<file path="config.mk">
export PLATFORM = ihp-sg13g2
export DESIGN_NAME = seq_match_counter
export DESIGN_NICKNAME = d
export VERILOG_FILES = /design/src/rtl/seq_match_counter.sv
export SDC_FILE = /design/constraint.sdc
export NUM_CORES = 1
export LEC_CHECK = 0
export ABC_AREA = 1
export BUFFER_PORTS_ARGS = -buffer_cell sg13g2_buf_2
export CAP_MARGIN = 20
export CORE_AREA = 24 24 87 90
export CTS_BUF_LIST = sg13g2_buf_8
export DETAILED_ROUTE_END_ITERATION = 16
export DIE_AREA = 0 0 111 114
export PLACE_DENSITY = 0.76
export SETUP_SLACK_MARGIN = 0.05
export SYNTH_ARGS = -nofsm -noshare
export SYNTH_HDL_FRONTEND = slang
export SYNTH_SLANG_ARGS = --single-unit
</file>
<file path="constraint.sdc">
create_clock -name clk -period 0.9 [get_ports clk]
set_input_delay 0.135 -clock clk [delete_from_list [all_inputs] [get_ports clk]]
set_output_delay 0.135 -clock clk [all_outputs]
set_load 0.05 [all_outputs]
</file>
<file path="src/rtl/seq_match_counter.sv">
// Streaming KMP-style pattern detector; SEQ_OVERLAP_EN enables overlapping matches. Latency 1 clk (hit/ans/hit_cnt registered).
// No backpressure: a symbol is consumed on every edge with in_valid=1 and clear=0; priority reset > clear > in_valid.
module seq_match_counter #(
  parameter int SYM_W   = 2,
  parameter int SEQ_LEN = 3,
  parameter logic [SYM_W*SEQ_LEN-1:0] PATTERN = 6'b11_10_01,
  parameter int CNT_W   = 8,
  localparam int PW     = $clog2(SEQ_LEN+1)
) (
  input  logic             clk,
  input  logic             reset,
  input  logic             clear,
  input  logic             in_valid,
  input  logic [SYM_W-1:0] num,
  output logic             hit,
  output logic             ans,
  output logic [CNT_W-1:0] hit_cnt,
  output logic [PW-1:0]    progress
);

  localparam logic [PW-1:0] HIST_MAX = PW'(SEQ_LEN - 1);

  // hist[0] is the most recent accepted symbol; hcnt counts how many entries are valid
  logic [SYM_W-1:0] hist [SEQ_LEN-1];
  logic [PW-1:0]    hcnt;

  logic             full_m;
  logic [PW-1:0]    part_len;
  logic             ok;

  // Longest pattern prefix ending at the incoming symbol; full_m flags a complete match,
  // part_len keeps the longest proper one (the post-match border in overlap mode).
  always_comb begin
    full_m   = 1'b0;
    part_len = '0;
    ok       = 1'b0;
    for (int k = 1; k <= SEQ_LEN; k++) begin
      ok = (int'(hcnt) >= k - 1);
      for (int j = 0; j < k - 1; j++) begin
        if (hist[k-2-j] != PATTERN[j*SYM_W +: SYM_W]) ok = 1'b0;
      end
      if (num != PATTERN[(k-1)*SYM_W +: SYM_W]) ok = 1'b0;
      if (ok) begin
        if (k == SEQ_LEN) full_m = 1'b1;
        else              part_len = PW'(k);
      end
    end
  end

  always_ff @(posedge clk or posedge reset) begin
    if (reset) begin
      hit      <= 1'b0;
      ans      <= 1'b0;
      hit_cnt  <= '0;
      progress <= '0;
      hcnt     <= '0;
      for (int i = 0; i < SEQ_LEN - 1; i++) hist[i] <= '0;
    end else if (clear) begin
      hit      <= 1'b0;
      ans      <= 1'b0;
      hit_cnt  <= '0;
      progress <= '0;
      hcnt     <= '0;
    end else if (in_valid) begin
      for (int i = SEQ_LEN - 2; i > 0; i--) hist[i] <= hist[i-1];
      hist[0] <= num;
      if (hcnt != HIST_MAX) hcnt <= hcnt + 1'b1;
      hit <= full_m;
      if (full_m) begin
        ans <= 1'b1;
        if (hit_cnt != {CNT_W{1'b1}}) hit_cnt <= hit_cnt + 1'b1;
`ifdef SEQ_OVERLAP_EN
        progress <= part_len;
`else
        // matched symbols may not seed the next match
        progress <= '0;
        hcnt     <= '0;
`endif
      end else begin
        progress <= part_len;
      end
    end else begin
      hit <= 1'b0;
    end
  end

endmodule

</file>
After elaboration in Yosys (flattened, before gate mapping)
Cells that the tools add are included.

word-level totals
  bits in registers = 18
  input port bits = 6
  output and inout bits = 12
  logic and storage cells = 52

operators by class
  $add $sub $neg = 2
  $lt $le $gt $ge = 2
  equal/unequal tests = 8
  mux-type cells = 24
  bitwise gates (word level) = 1
  reductions and logical operators = 8

operators by type and width
  operator             number
  $mux 8               4
  $mux 2               8
  $mux 1               12
  $add 8x1->8 const B  1
  $ne 2x2->1 const B   4
  $ne 8x8->1 const B   1
  $ne 2x1->1 const B   3
  $reduce_and 2->1     3
  $reduce_bool 2->1    3
  $reduce_and 3->1     1
  $reduce_bool 3->1    1
  $add 2x1->2 const B  1
  $ge 2x1->1 const B   1
  $ge 2x2->1 const B   1
  $not 1->1            1

Longest topological paths before layout
Gate-level depths: netlist of the first run.

  depth after elaboration = 8
  depth in mapped cells = 8
  gate-level depth less buffers = 7

Worst setup path before layout of the first run
OpenSTA, ideal clock, no wires.

  path kind = register to register
  from = register hit_cnt[0]
  to = register hit_cnt[5]
  setup time = 0.118 ns
  data arrival time = 1.087 ns
  data required time = 0.782 ns
  slack = -0.305 ns
  cell stages (with the launch flop) = 7
  clock period less this slack = 1.205 ns
  cell sequence = dfrbpq_1 -> nand3_1 -> nor3_2 -> nand4_1 -> nand2_2 -> nand2_1 -> nand2_1

between the ends
  longest elaborated chain between the ends = 5
  elaborated cells between the ends (all ways) = 8
  those cells by class = add/sub (1); eq/ne (1); mux (4); reduce/logical (2)

RTL lines
  item                    RTL line  source
  start, declared         17        output logic [CNT_W-1:0] hit_cnt,
  start signal, assigned  71        if (hit_cnt != {CNT_W{1'b1}}) hit_cnt <= hit_cnt + 1'b1;
  $add 8x1->8             71
  $mux 8                  71
  $mux 8                  69        if (full_m) begin
  $mux 8                  64        end else if (in_valid) begin
  $mux 8                  58        end else if (clear) begin

Several ways; a longest one is shown, not always the timed one. The select of a mux whose other input is x is not followed.
A chain may end at the register's enable or synchronous reset.

Final worst setup path of the first run
  from = register hit_cnt[2]
  to = register hit_cnt[5]

The elaborated chain is that of the path after synthesis.

==> results.py, run 1 <==
metrics = {
    "detailed_routing": {
        "routedWlPerCell_microns": 18.68,
        "drc": 0,
        "dr.first_iter.drc_count": 38,
        "vias": 904,
        "wl_mm": 3.231,
        "avgViaCountPerCell": 5.225,
        "ant_nets": 0,
        "dr.pass1.iters": 4,
    },
    "layout": {
        "num-nets-final": 178,
        "drive_gt1_share_pct": 26.59,
        "mostFrequentLayoutCell": "buf_1",
        "final_cell_area_sq_um": 2248,
        "fin_cells": 173,
        "mostFrequentLayoutCells": "29 x buf_1, 28 x nand2_1, 23 x buf_2, 19 x inv_1, 13 x dfrbpq_1",
        "fill_cells": 225,
        "antenna_cells": 0,
        "area_delta_synth_final_pct": 37.67,
    },
    "worst_setup_path": {
        "criticalPathCategory": "reg2reg",
        "cp-start-kind": "flop",
        "arrival_ps": 980,
        "cp_common_cell": "nand2_2",
        "worst_setup_path_end_kind": "flop",
        "critical-path-max-stage-delay_ps": 190,
        "path_max_fanout": 7,
        "crit_required_ps": 920,
        "cpMaxStageDelayCell": "dfrbpq_2",
        "worstPathCellList": "nand3_1 -> nor3_2 -> nand4_1 -> nand2_2 -> nand2_1 -> nand2_2",
    },
    "clock_network": {
        "cts_sinks": 18,
        "clkLatencyLatePin_ps": 140,
        "h-tree-depth": 2,
        "cts_buffers": 5,
        "path_clk_slew_ps": 30,
        "cts_hold_buf": 0,
        "clock_path_buffers": 2,
        "cts_root_buf": "buf_8",
        "cts_tree": "done",
    },
    "synth": {
        "synth_cells": 113,
        "syn_area_sq_um": 1633,
        "syn_nets": 119,
        "ys_seq_area_share_pct": 54.00,
        "avgSynthCellArea_sq_um": 14.45,
        "synth-seq-cells": 18,
        "yosysWarnings": 1,
        "synth.distinct_cells": 16,
    },
    "timing": {
        "setup_ws_ps": -61.55,
        "worst_slew_pin_slew_ps": 165.8,
        "drv_fanout": 0,
        "rsz0062_at_grt": "yes",
        "holdWs_ps": 216.2,
        "slew_headroom_pct": 93.39,
        "finalMaxSlewViolations": 0,
        "timing.final.crit_period_ps": 961.5,
        "period_share_pct": 106.8,
        "finClkSkew_ps": 4.281,
        "finalSetupViolCount": 8,
        "fmax_mhz": 1040,
        "hold_violations": 0,
    },
    "placement": {
        "place.gp.congestion": 0.4860,
        "place_area_sq_um": 2003,
        "dp.cells": 158,
        "hpwl_mm": 2.529,
        "io_buffers": 17,
    },
    "status": {
        "violations": "setup timing",
        "status": "finished, violations left",
    },
    "min_path": {
        "hp-class": "in2reg",
    },
    "global_route": {
        "track_usage_pct": 3.821,
        "grt-ovfl-total": 0,
        "grt_pass1_wl_mm": 5.306,
        "first_global_vias": 926,
        "antenna_found_initial": 0,
        "grt_start_max_net_pins": 9,
    },
    "floorplan": {
        "nWellTaps": 0,
        "design.die.area_sq_um": 12650,
        "initial_core_util_pct": 42.94,
        "die_w_microns": 111,
        "fp.dieH_microns": 114,
        "rows": 16,
        "io_pins": 18,
        "core_area_sq_um": 3803,
    },
    "power_and_ir_drop": {
        "total_power_w": 0.002016,
        "max-vdd-ir-drop_uv": 7519,
        "powerDensity_nw_per_um2": 896.7,
        "power.leakage_nw": 107.2,
    },
    "job": {
        "drv_cap": 0,
    },
}
[report_power, final]
part | switching (W) | total, W | internal, W
registers | 0.0000180 | 0.00117 | 0.00115
clock network | 0.000224 | 0.000643 | 0.000419
logic | 0.000123 | 0.000203 | 0.0000809
total | 0.000365 | 0.00202 | 0.00165
[cells by family (layout without fill, tap and decap cells)]
| group | count (synthesis) | after routing | share of synthesized area, % |
|---|---|---|---|
| and+or+nand+nor | 67 | 67 | 33.22 |
| DFF | 18 | 18 | 54.00 |
| buffers and inverters | 18 | 78 | 6.889 |
| AOI/OAI and AO/OA | 9 | 9 | 5.000 |
| xor gates and xnor gates | 1 | 1 | 0.8889 |
[registers in the layout, summed over array words and instances (netlist names)]
signal and count:
ans 1, hcnt 2, hit_cnt 8, progress 2, hit 1, hist 4
[critical path: cells and delay by family, from the launching register on]
kind	cells	cell delay [ps]
AND/OR/NAND/NOR	6	660
flip-flops	1	190
[final cells by class]
class	instances	area, sq um	share of cell area [%]
clock inverters	3	16.33	0.7264
repair buffers	53	442.7	19.69
multi-input cells	77	682.2	30.35
clock buffers	5	117.9	5.246
flip-flops and latches	18	890.9	39.63
inverters	17	97.98	4.358
[through the flow]
stage / TNS [ps] / setup slack [ps] / util [%]
2_1_floorplan: -1489 / -220.2 / -
3_3_place_gp: -175.8 / -69.54 / 52.67
3_5_place_dp: -495.5 / -122.3 / 52.67
4_1_cts: -269.0 / -51.28 / 58.21
5_1_grt: -1049 / -147.4 / 59.11
6_report: -379.2 / -61.55 / 59.11
[layer usage]
| metal | GRT usage (%) | routed length, microns |
|---|---|---|
| Metal3 | 5.428 | 1277 |
| Metal2 | 10.57 | 1901 |
| Metal5 | 0 | 0 |
| Metal4 | 0 | 52 |
[cells in the mapped netlist]
cell type  count  share of area (%)
nand2_1       32                 14
buf_4          1               0.89
nand3_1        8                4.4
nor3_2         1                1.0
nand2b_1       1               0.56
nand2_2        1               0.67
nor3_1         8                4.4
a21oi_1        1               0.56
nor2_1        11                4.9
nor2b_1        3                1.7
o21ai_1        8                4.4
inv_1         16                5.3
dfrbpq_1      18                 54
xnor2_1        1               0.89
nand4_1        2                1.3
inv_4          1               0.67
[repair_timing]
item | in CTS | in global routing
setup buffers | 7 | 0
setup endpoints to repair | 8 | 11
resized for setup | 8 | 6
pin swaps | 9 | 4
[path summary, 6_finish.rpt]
| path | slack (ps) | end | startpoint | depth (start not counted) |
|---|---|---|---|---|
| max in group asynchronous | 480 | hit_cnt[3]$_DFFE_PP0P_ | reset | 3 |
| min | 220 | progress[1]$_DFFE_PP0P_ | num[0] | 3 |
| min reg2reg | 290 | progress[1]$_DFFE_PP0P_ | progress[1]$_DFFE_PP0P_ | 2 |
| min in group asynchronous | 370 | progress[1]$_DFFE_PP0P_ | reset | 3 |
| max reg2reg | -60 | hit_cnt[5]$_DFFE_PP0P_ | hit_cnt[2]$_DFFE_PP0P_ | 6 |
| max | -60 | hit_cnt[5]$_DFFE_PP0P_ | hit_cnt[2]$_DFFE_PP0P_ | 6 |
Power figures use the tool's default switching activity.
==> run 2: changes to the inputs <==
- PLACE_DENSITY: 0.76 -> 0.66
- SKIP_LAST_GASP: unset -> 1
==> run 2 against run 1 <==
  * The flow still finishes with violations (setup timing)
  * Worst hold slack got worse by 3.0 ps
  * Sequential share of layout area rose by 1.1 points
  * Flip-flop and latch count unchanged
  * Final cell count fell by 2.9%
  * Power shrank 0.43%
==> results.py, run 2 (synthesis gave the netlist of run 1 again) <==
metrics = {
    "worst_setup_path": {
        "rrSetupSlack_ps": -80,
        "path_max_fanout": 3,
        "cp-start-kind": "flop",
        "timing.rr.start": "hit_cnt[2]$_DFFE_PP0P_",
        "worst_setup_path_end_kind": "flop",
        "critical-path-max-stage-delay_ps": 180,
        "criticalPathCategory": "reg2reg",
        "cp_common_cell": "nand2_1",
        "rr_endpoint": "hit_cnt[6]$_DFFE_PP0P_",
        "arrival_ps": 1000,
        "worstPathCellList": "nand3_1 -> nor3_2 -> buf_2 -> nand2_1 -> nand2_1 -> nor2b_1 -> nand2_1 -> nand2_1",
        "r2r_cells": 8,
        "cpMaxStageDelayCell": "dfrbpq_2",
        "crit_required_ps": 920,
    },
    "clock_network": {
        "path_clk_slew_ps": 30,
        "clock_path_buffers": 2,
        "clkLatencyLatePin_ps": 140,
        "cts_buffers": 5,
        "h-tree-depth": 2,
        "cts_hold_buf": 0,
        "cts_root_buf": "buf_8",
        "cts_sinks": 18,
        "cts_tree": "done",
    },
    "global_route": {
        "antenna_found_initial": 0,
        "track_usage_pct": 3.870,
        "grt-ovfl-total": 0,
        "grt_pass1_wl_mm": 5.184,
        "grt_start_max_net_pins": 9,
        "first_global_vias": 886,
    },
    "floorplan": {
        "io_pins": 18,
        "nWellTaps": 0,
        "rows": 16,
        "fp.dieH_microns": 114,
        "core_area_sq_um": 3803,
        "design.die.area_sq_um": 12650,
        "die_w_microns": 111,
        "initial_core_util_pct": 42.94,
    },
    "layout": {
        "reg_top3": "hit_cnt (8), hist (4)",
        "antenna_cells": 0,
        "drive_gt1_share_pct": 24.40,
        "area_delta_synth_final_pct": 34.00,
        "regMostFlops": "hit_cnt",
        "fill_cells": 215,
        "mostFrequentLayoutCells": "29 x nand2_1, 25 x buf_1, 22 x buf_2, 19 x inv_1, 13 x dfrbpq_1",
        "largest_reg_flops": 8,
        "num-nets-final": 173,
        "mostFrequentLayoutCell": "nand2_1",
    },
    "min_path": {
        "hold_end": "progress[0]$_DFFE_PP0P_",
        "hold_depth": 3,
        "hp-class": "in2reg",
        "worstHoldStart": "num[1]",
    },
    "timing": {
        "rsz0062_at_grt": "yes",
        "holdWs_ps": 213.1,
        "slew_headroom_pct": 92.59,
        "setup_ws_ps": -78.76,
        "finClkSkew_ps": 2.870,
        "finalMaxSlewViolations": 0,
        "finalSetupViolCount": 8,
        "tns_ps": -497.6,
        "hold_violations": 0,
        "drv_fanout": 0,
        "worst_slew_pin_slew_ps": 185.9,
        "period_share_pct": 108.8,
        "fmax_mhz": 1022,
        "timing.final.crit_period_ps": 978.8,
    },
    "detailed_routing": {
        "wl_mm": 3.245,
        "ant_nets": 0,
        "routedWlPerCell_microns": 19.32,
        "dr.pass1.iters": 4,
        "drc": 0,
        "vias": 902,
        "dr.first_iter.drc_count": 39,
        "avgViaCountPerCell": 5.369,
    },
    "power_and_ir_drop": {
        "max-vdd-ir-drop_uv": 5950,
        "total_power_w": 0.002007,
        "power.leakage_nw": 112.8,
        "powerDensity_nw_per_um2": 917.3,
    },
    "status": {
        "violations": "setup timing",
        "status": "finished, violations left",
    },
    "job": {
        "drv_cap": 0,
    },
    "placement": {
        "io_buffers": 17,
        "hpwl_mm": 2.503,
        "place.gp.congestion": 0.4974,
    },
}
-- run 2: changes by cell type in the layout (fill, tap and decap cells not counted), sizes merged --
| cell | delta |
|---|---|
| buf | -5 |
-- run 2: cell type report --
type                            instances  area, sq um  area share [%]
Timing Repair Buffer                   48        404.6           18.49
Clock buffer                            5        117.9           5.390
Multi-Input combinational cell         77        660.4           30.18
Clock inverter                          3        16.33          0.7463
Inverter                               17        97.98           4.478
Sequential cell                        18        890.9           40.71
-- run 2: routing by layer --
metal	GRT usage [%]	vias to the layer above	part of all wire [%]	routed length (microns)
Metal3	5.996	23	44	1427
Metal5	0	-	0	0
Metal2	10.03	398	54	1740
Metal4	0	0	2.4	77
Metal1	-	481	-	-
-- run 2: worst max-delay path by stage --
stage,startpoint,end,slack [ps],cells past startpoint
2_1_floorplan,hit_cnt[2]$_DFFE_PP0P_,hit_cnt[5]$_DFFE_PP0P_,-220,6
3_3_place_gp,hit_cnt[2]$_DFFE_PP0P_,hit_cnt[5]$_DFFE_PP0P_,-50,8
3_5_place_dp,hit_cnt[1]$_DFFE_PP0P_,hit_cnt[1]$_DFFE_PP0P_,-90,6
4_1_cts,hit_cnt[0]$_DFFE_PP0P_,hit_cnt[6]$_DFFE_PP0P_,-70,8
5_1_grt,hit_cnt[2]$_DFFE_PP0P_,hit_cnt[5]$_DFFE_PP0P_,-180,6
6_report,hit_cnt[2]$_DFFE_PP0P_,hit_cnt[6]$_DFFE_PP0P_,-80,8
-- run 2: stage by stage --
step           instance area [sq um]  util [%]  std cells  setup WS, ps
6_report                        2188     57.54        168        -78.76
5_1_grt                         2188     57.54        168        -179.8
4_1_cts                         2157     56.73        167        -69.50
3_5_place_dp                    1994     52.43        157        -86.66
3_3_place_gp                    1994     52.43        157        -48.17
2_1_floorplan                   1649         -        113        -220.2
-- run 2: where the power goes --
part	switching [W]	internal, W	total (W)
clock	0.000226	0.000419	0.000645
combinational	0.000119	0.0000774	0.000197
sequential	0.0000142	0.00115	0.00117
-- run 2: what timing repair did --
action	in CTS	in global routing
cloned	0	0
setup buffers	2	1
pin swaps	6	3
setup endpoints to repair	8	11
gates resized for setup	6	5
-- run 2: critical path: cells and delay by family, from the launching register on --
kind,cells,cell delay [ps]
flip-flops,1,180
buffers and inverters,1,120
AND/OR/NAND/NOR,7,570
==> run 3: changes to the inputs <==
- RECOVER_POWER: unset -> 100
==> run 3 against run 2 <==
  * The flow still finishes with violations (setup timing)
  * Global-route usage is the same
  * Die area is the same
  * Count of clock-buffer cells in the layout is the same
  * Core utilization shrank 1.3 points
  * Non-clock buffer count is the same
  * Critical path type unchanged
==> results.py, run 3 (synthesis gave the netlist of run 1 again) <==
metrics = {
    "worst_setup_path": {
        "rrSetupSlack_ps": -80,
        "crit_required_ps": 920,
        "cpMaxStageDelayCell": "dfrbpq_2",
        "path_max_fanout": 3,
        "r2r_cells": 8,
        "worstPathCellList": "nand3_1 -> nor3_2 -> buf_2 -> nand2_1 -> nand2_1 -> nor2b_1 -> nand2_1 -> nand2_1",
        "rr_endpoint": "hit_cnt[6]$_DFFE_PP0P_",
        "arrival_ps": 1000,
        "worst_setup_path_end_kind": "flop",
        "cp-start-kind": "flop",
        "cp_common_cell": "nand2_1",
        "critical-path-max-stage-delay_ps": 180,
        "timing.rr.start": "hit_cnt[2]$_DFFE_PP0P_",
        "criticalPathCategory": "reg2reg",
    },
    "floorplan": {
        "core_area_sq_um": 3803,
        "nWellTaps": 0,
        "io_pins": 18,
        "initial_core_util_pct": 42.94,
        "design.die.area_sq_um": 12650,
        "die_w_microns": 111,
        "fp.dieH_microns": 114,
        "rows": 16,
    },
    "layout": {
        "final_cell_area_sq_um": 2139,
        "num-nets-final": 173,
        "regMostFlops": "hit_cnt",
        "largest_reg_flops": 8,
        "antenna_cells": 0,
        "area_delta_synth_final_pct": 31.00,
        "reg_top3": "hit_cnt (8), hist (4)",
        "mostFrequentLayoutCell": "buf_1",
        "final_core_util_pct": 56.25,
        "mostFrequentLayoutCells": "37 x buf_1, 30 x nand2_1, 20 x inv_1, 13 x dfrbpq_1",
        "drive_gt1_share_pct": 15.48,
    },
    "power_and_ir_drop": {
        "power.leakage_nw": 112.5,
        "max-vdd-ir-drop_uv": 5732,
        "total_power_w": 0.001999,
        "powerDensity_nw_per_um2": 934.4,
    },
    "detailed_routing": {
        "routedWlPerCell_microns": 19.28,
        "vias": 906,
        "avgViaCountPerCell": 5.393,
        "wl_metal3_mm": 1.448,
        "wl_metal4_microns": 67,
        "wl_mm": 3.239,
        "dr.pass1.iters": 4,
        "metal2_length_mm": 1.723,
        "ant_nets": 0,
        "dr.first_iter.drc_count": 41,
        "drc": 0,
    },
    "min_path": {
        "hold_end": "progress[0]$_DFFE_PP0P_",
        "hold_depth": 3,
        "hp-class": "in2reg",
        "worstHoldStart": "num[1]",
    },
    "clock_network": {
        "cts_hold_buf": 0,
        "cts_tree": "done",
        "cts_sinks": 18,
        "clock_path_buffers": 2,
        "path_clk_slew_ps": 30,
        "cts_buffers": 5,
        "h-tree-depth": 2,
        "clkLatencyLatePin_ps": 140,
        "cts_root_buf": "buf_8",
    },
    "timing": {
        "finClkSkew_ps": 3.146,
        "rsz0062_at_grt": "yes",
        "period_share_pct": 108.5,
        "fmax_mhz": 1024,
        "holdWs_ps": 210.6,
        "setup_ws_ps": -76.53,
        "timing.final.crit_period_ps": 976.5,
        "finalMaxSlewViolations": 0,
        "hold_violations": 0,
        "slew_headroom_pct": 90.88,
        "tns_ps": -480.6,
        "finalSetupViolCount": 8,
        "worst_slew_pin_slew_ps": 228.6,
        "drv_fanout": 0,
    },
    "status": {
        "status": "finished, violations left",
        "violations": "setup timing",
    },
    "placement": {
        "io_buffers": 17,
        "hpwl_mm": 2.503,
        "place.gp.congestion": 0.4974,
        "place_area_sq_um": 1994,
    },
    "global_route": {
        "first_global_vias": 886,
        "track_usage_pct": 3.870,
        "grt-ovfl-total": 0,
        "grt_pass1_wl_mm": 5.184,
        "grt_start_max_net_pins": 9,
        "antenna_found_initial": 0,
    },
    "job": {
        "drv_cap": 0,
    },
}
## run 3: routing by layer
| metal | vias to the layer above | GRT usage [%] | share of wire (%) |
|---|---|---|---|
| Metal5 | - | 0 | 0 |
| Metal4 | 0 | 0 | 2.1 |
| Metal2 | 406 | 10.03 | 53 |
| Metal1 | 479 | - | - |
| Metal3 | 21 | 5.996 | 45 |
## run 3: how the worst max path moves through the flow
| stage | startpoint | end | slack [ps] |
|---|---|---|---|
| after CTS | hit_cnt[0]$_DFFE_PP0P_ | hit_cnt[6]$_DFFE_PP0P_ | -70 |
| after detailed placement | hit_cnt[1]$_DFFE_PP0P_ | hit_cnt[1]$_DFFE_PP0P_ | -90 |
| after global placement | hit_cnt[2]$_DFFE_PP0P_ | hit_cnt[5]$_DFFE_PP0P_ | -50 |
| final | hit_cnt[2]$_DFFE_PP0P_ | hit_cnt[6]$_DFFE_PP0P_ | -80 |
| after global routing | hit_cnt[2]$_DFFE_PP0P_ | hit_cnt[5]$_DFFE_PP0P_ | -180 |
| after floorplan | hit_cnt[2]$_DFFE_PP0P_ | hit_cnt[5]$_DFFE_PP0P_ | -220 |
## run 3: report_power, final
group          switching [W]  internal [W]  total [W]
combinational       0.000118     0.0000673   0.000185
clock               0.000230      0.000419   0.000649
sequential         0.0000140       0.00115    0.00117
total               0.000361       0.00164    0.00200
## run 3: layout make-up
cell class	count	area, sq um
fillers	227	1664
flip-flops and latches	18	890.9
multi-input cells	77	653.2
repair buffers	48	368.3
clock buffers	5	117.9
inverters	17	92.53
clock inverters	3	16.33
## run 3: worst max-delay path: cells and delay by family, from the launching register on
family | cells | cell delay (ps)
buffers and inverters | 1 | 120
flip-flops | 1 | 180
AND/OR/NAND/NOR | 7 | 570
## run 3: repair_timing
item	in CTS	in global routing
gates resized for setup	6	5
pin swaps	6	3
setup buffers	2	1
endpoints found under the setup margin	8	11
## run 3: stage by stage
stage          std cells  worst slack, ps
5_1_grt              168           -179.8
3_3_place_gp         157           -48.17
4_1_cts              167           -69.50
2_1_floorplan        113           -220.2
6_report             168           -76.53
3_5_place_dp         157           -86.66
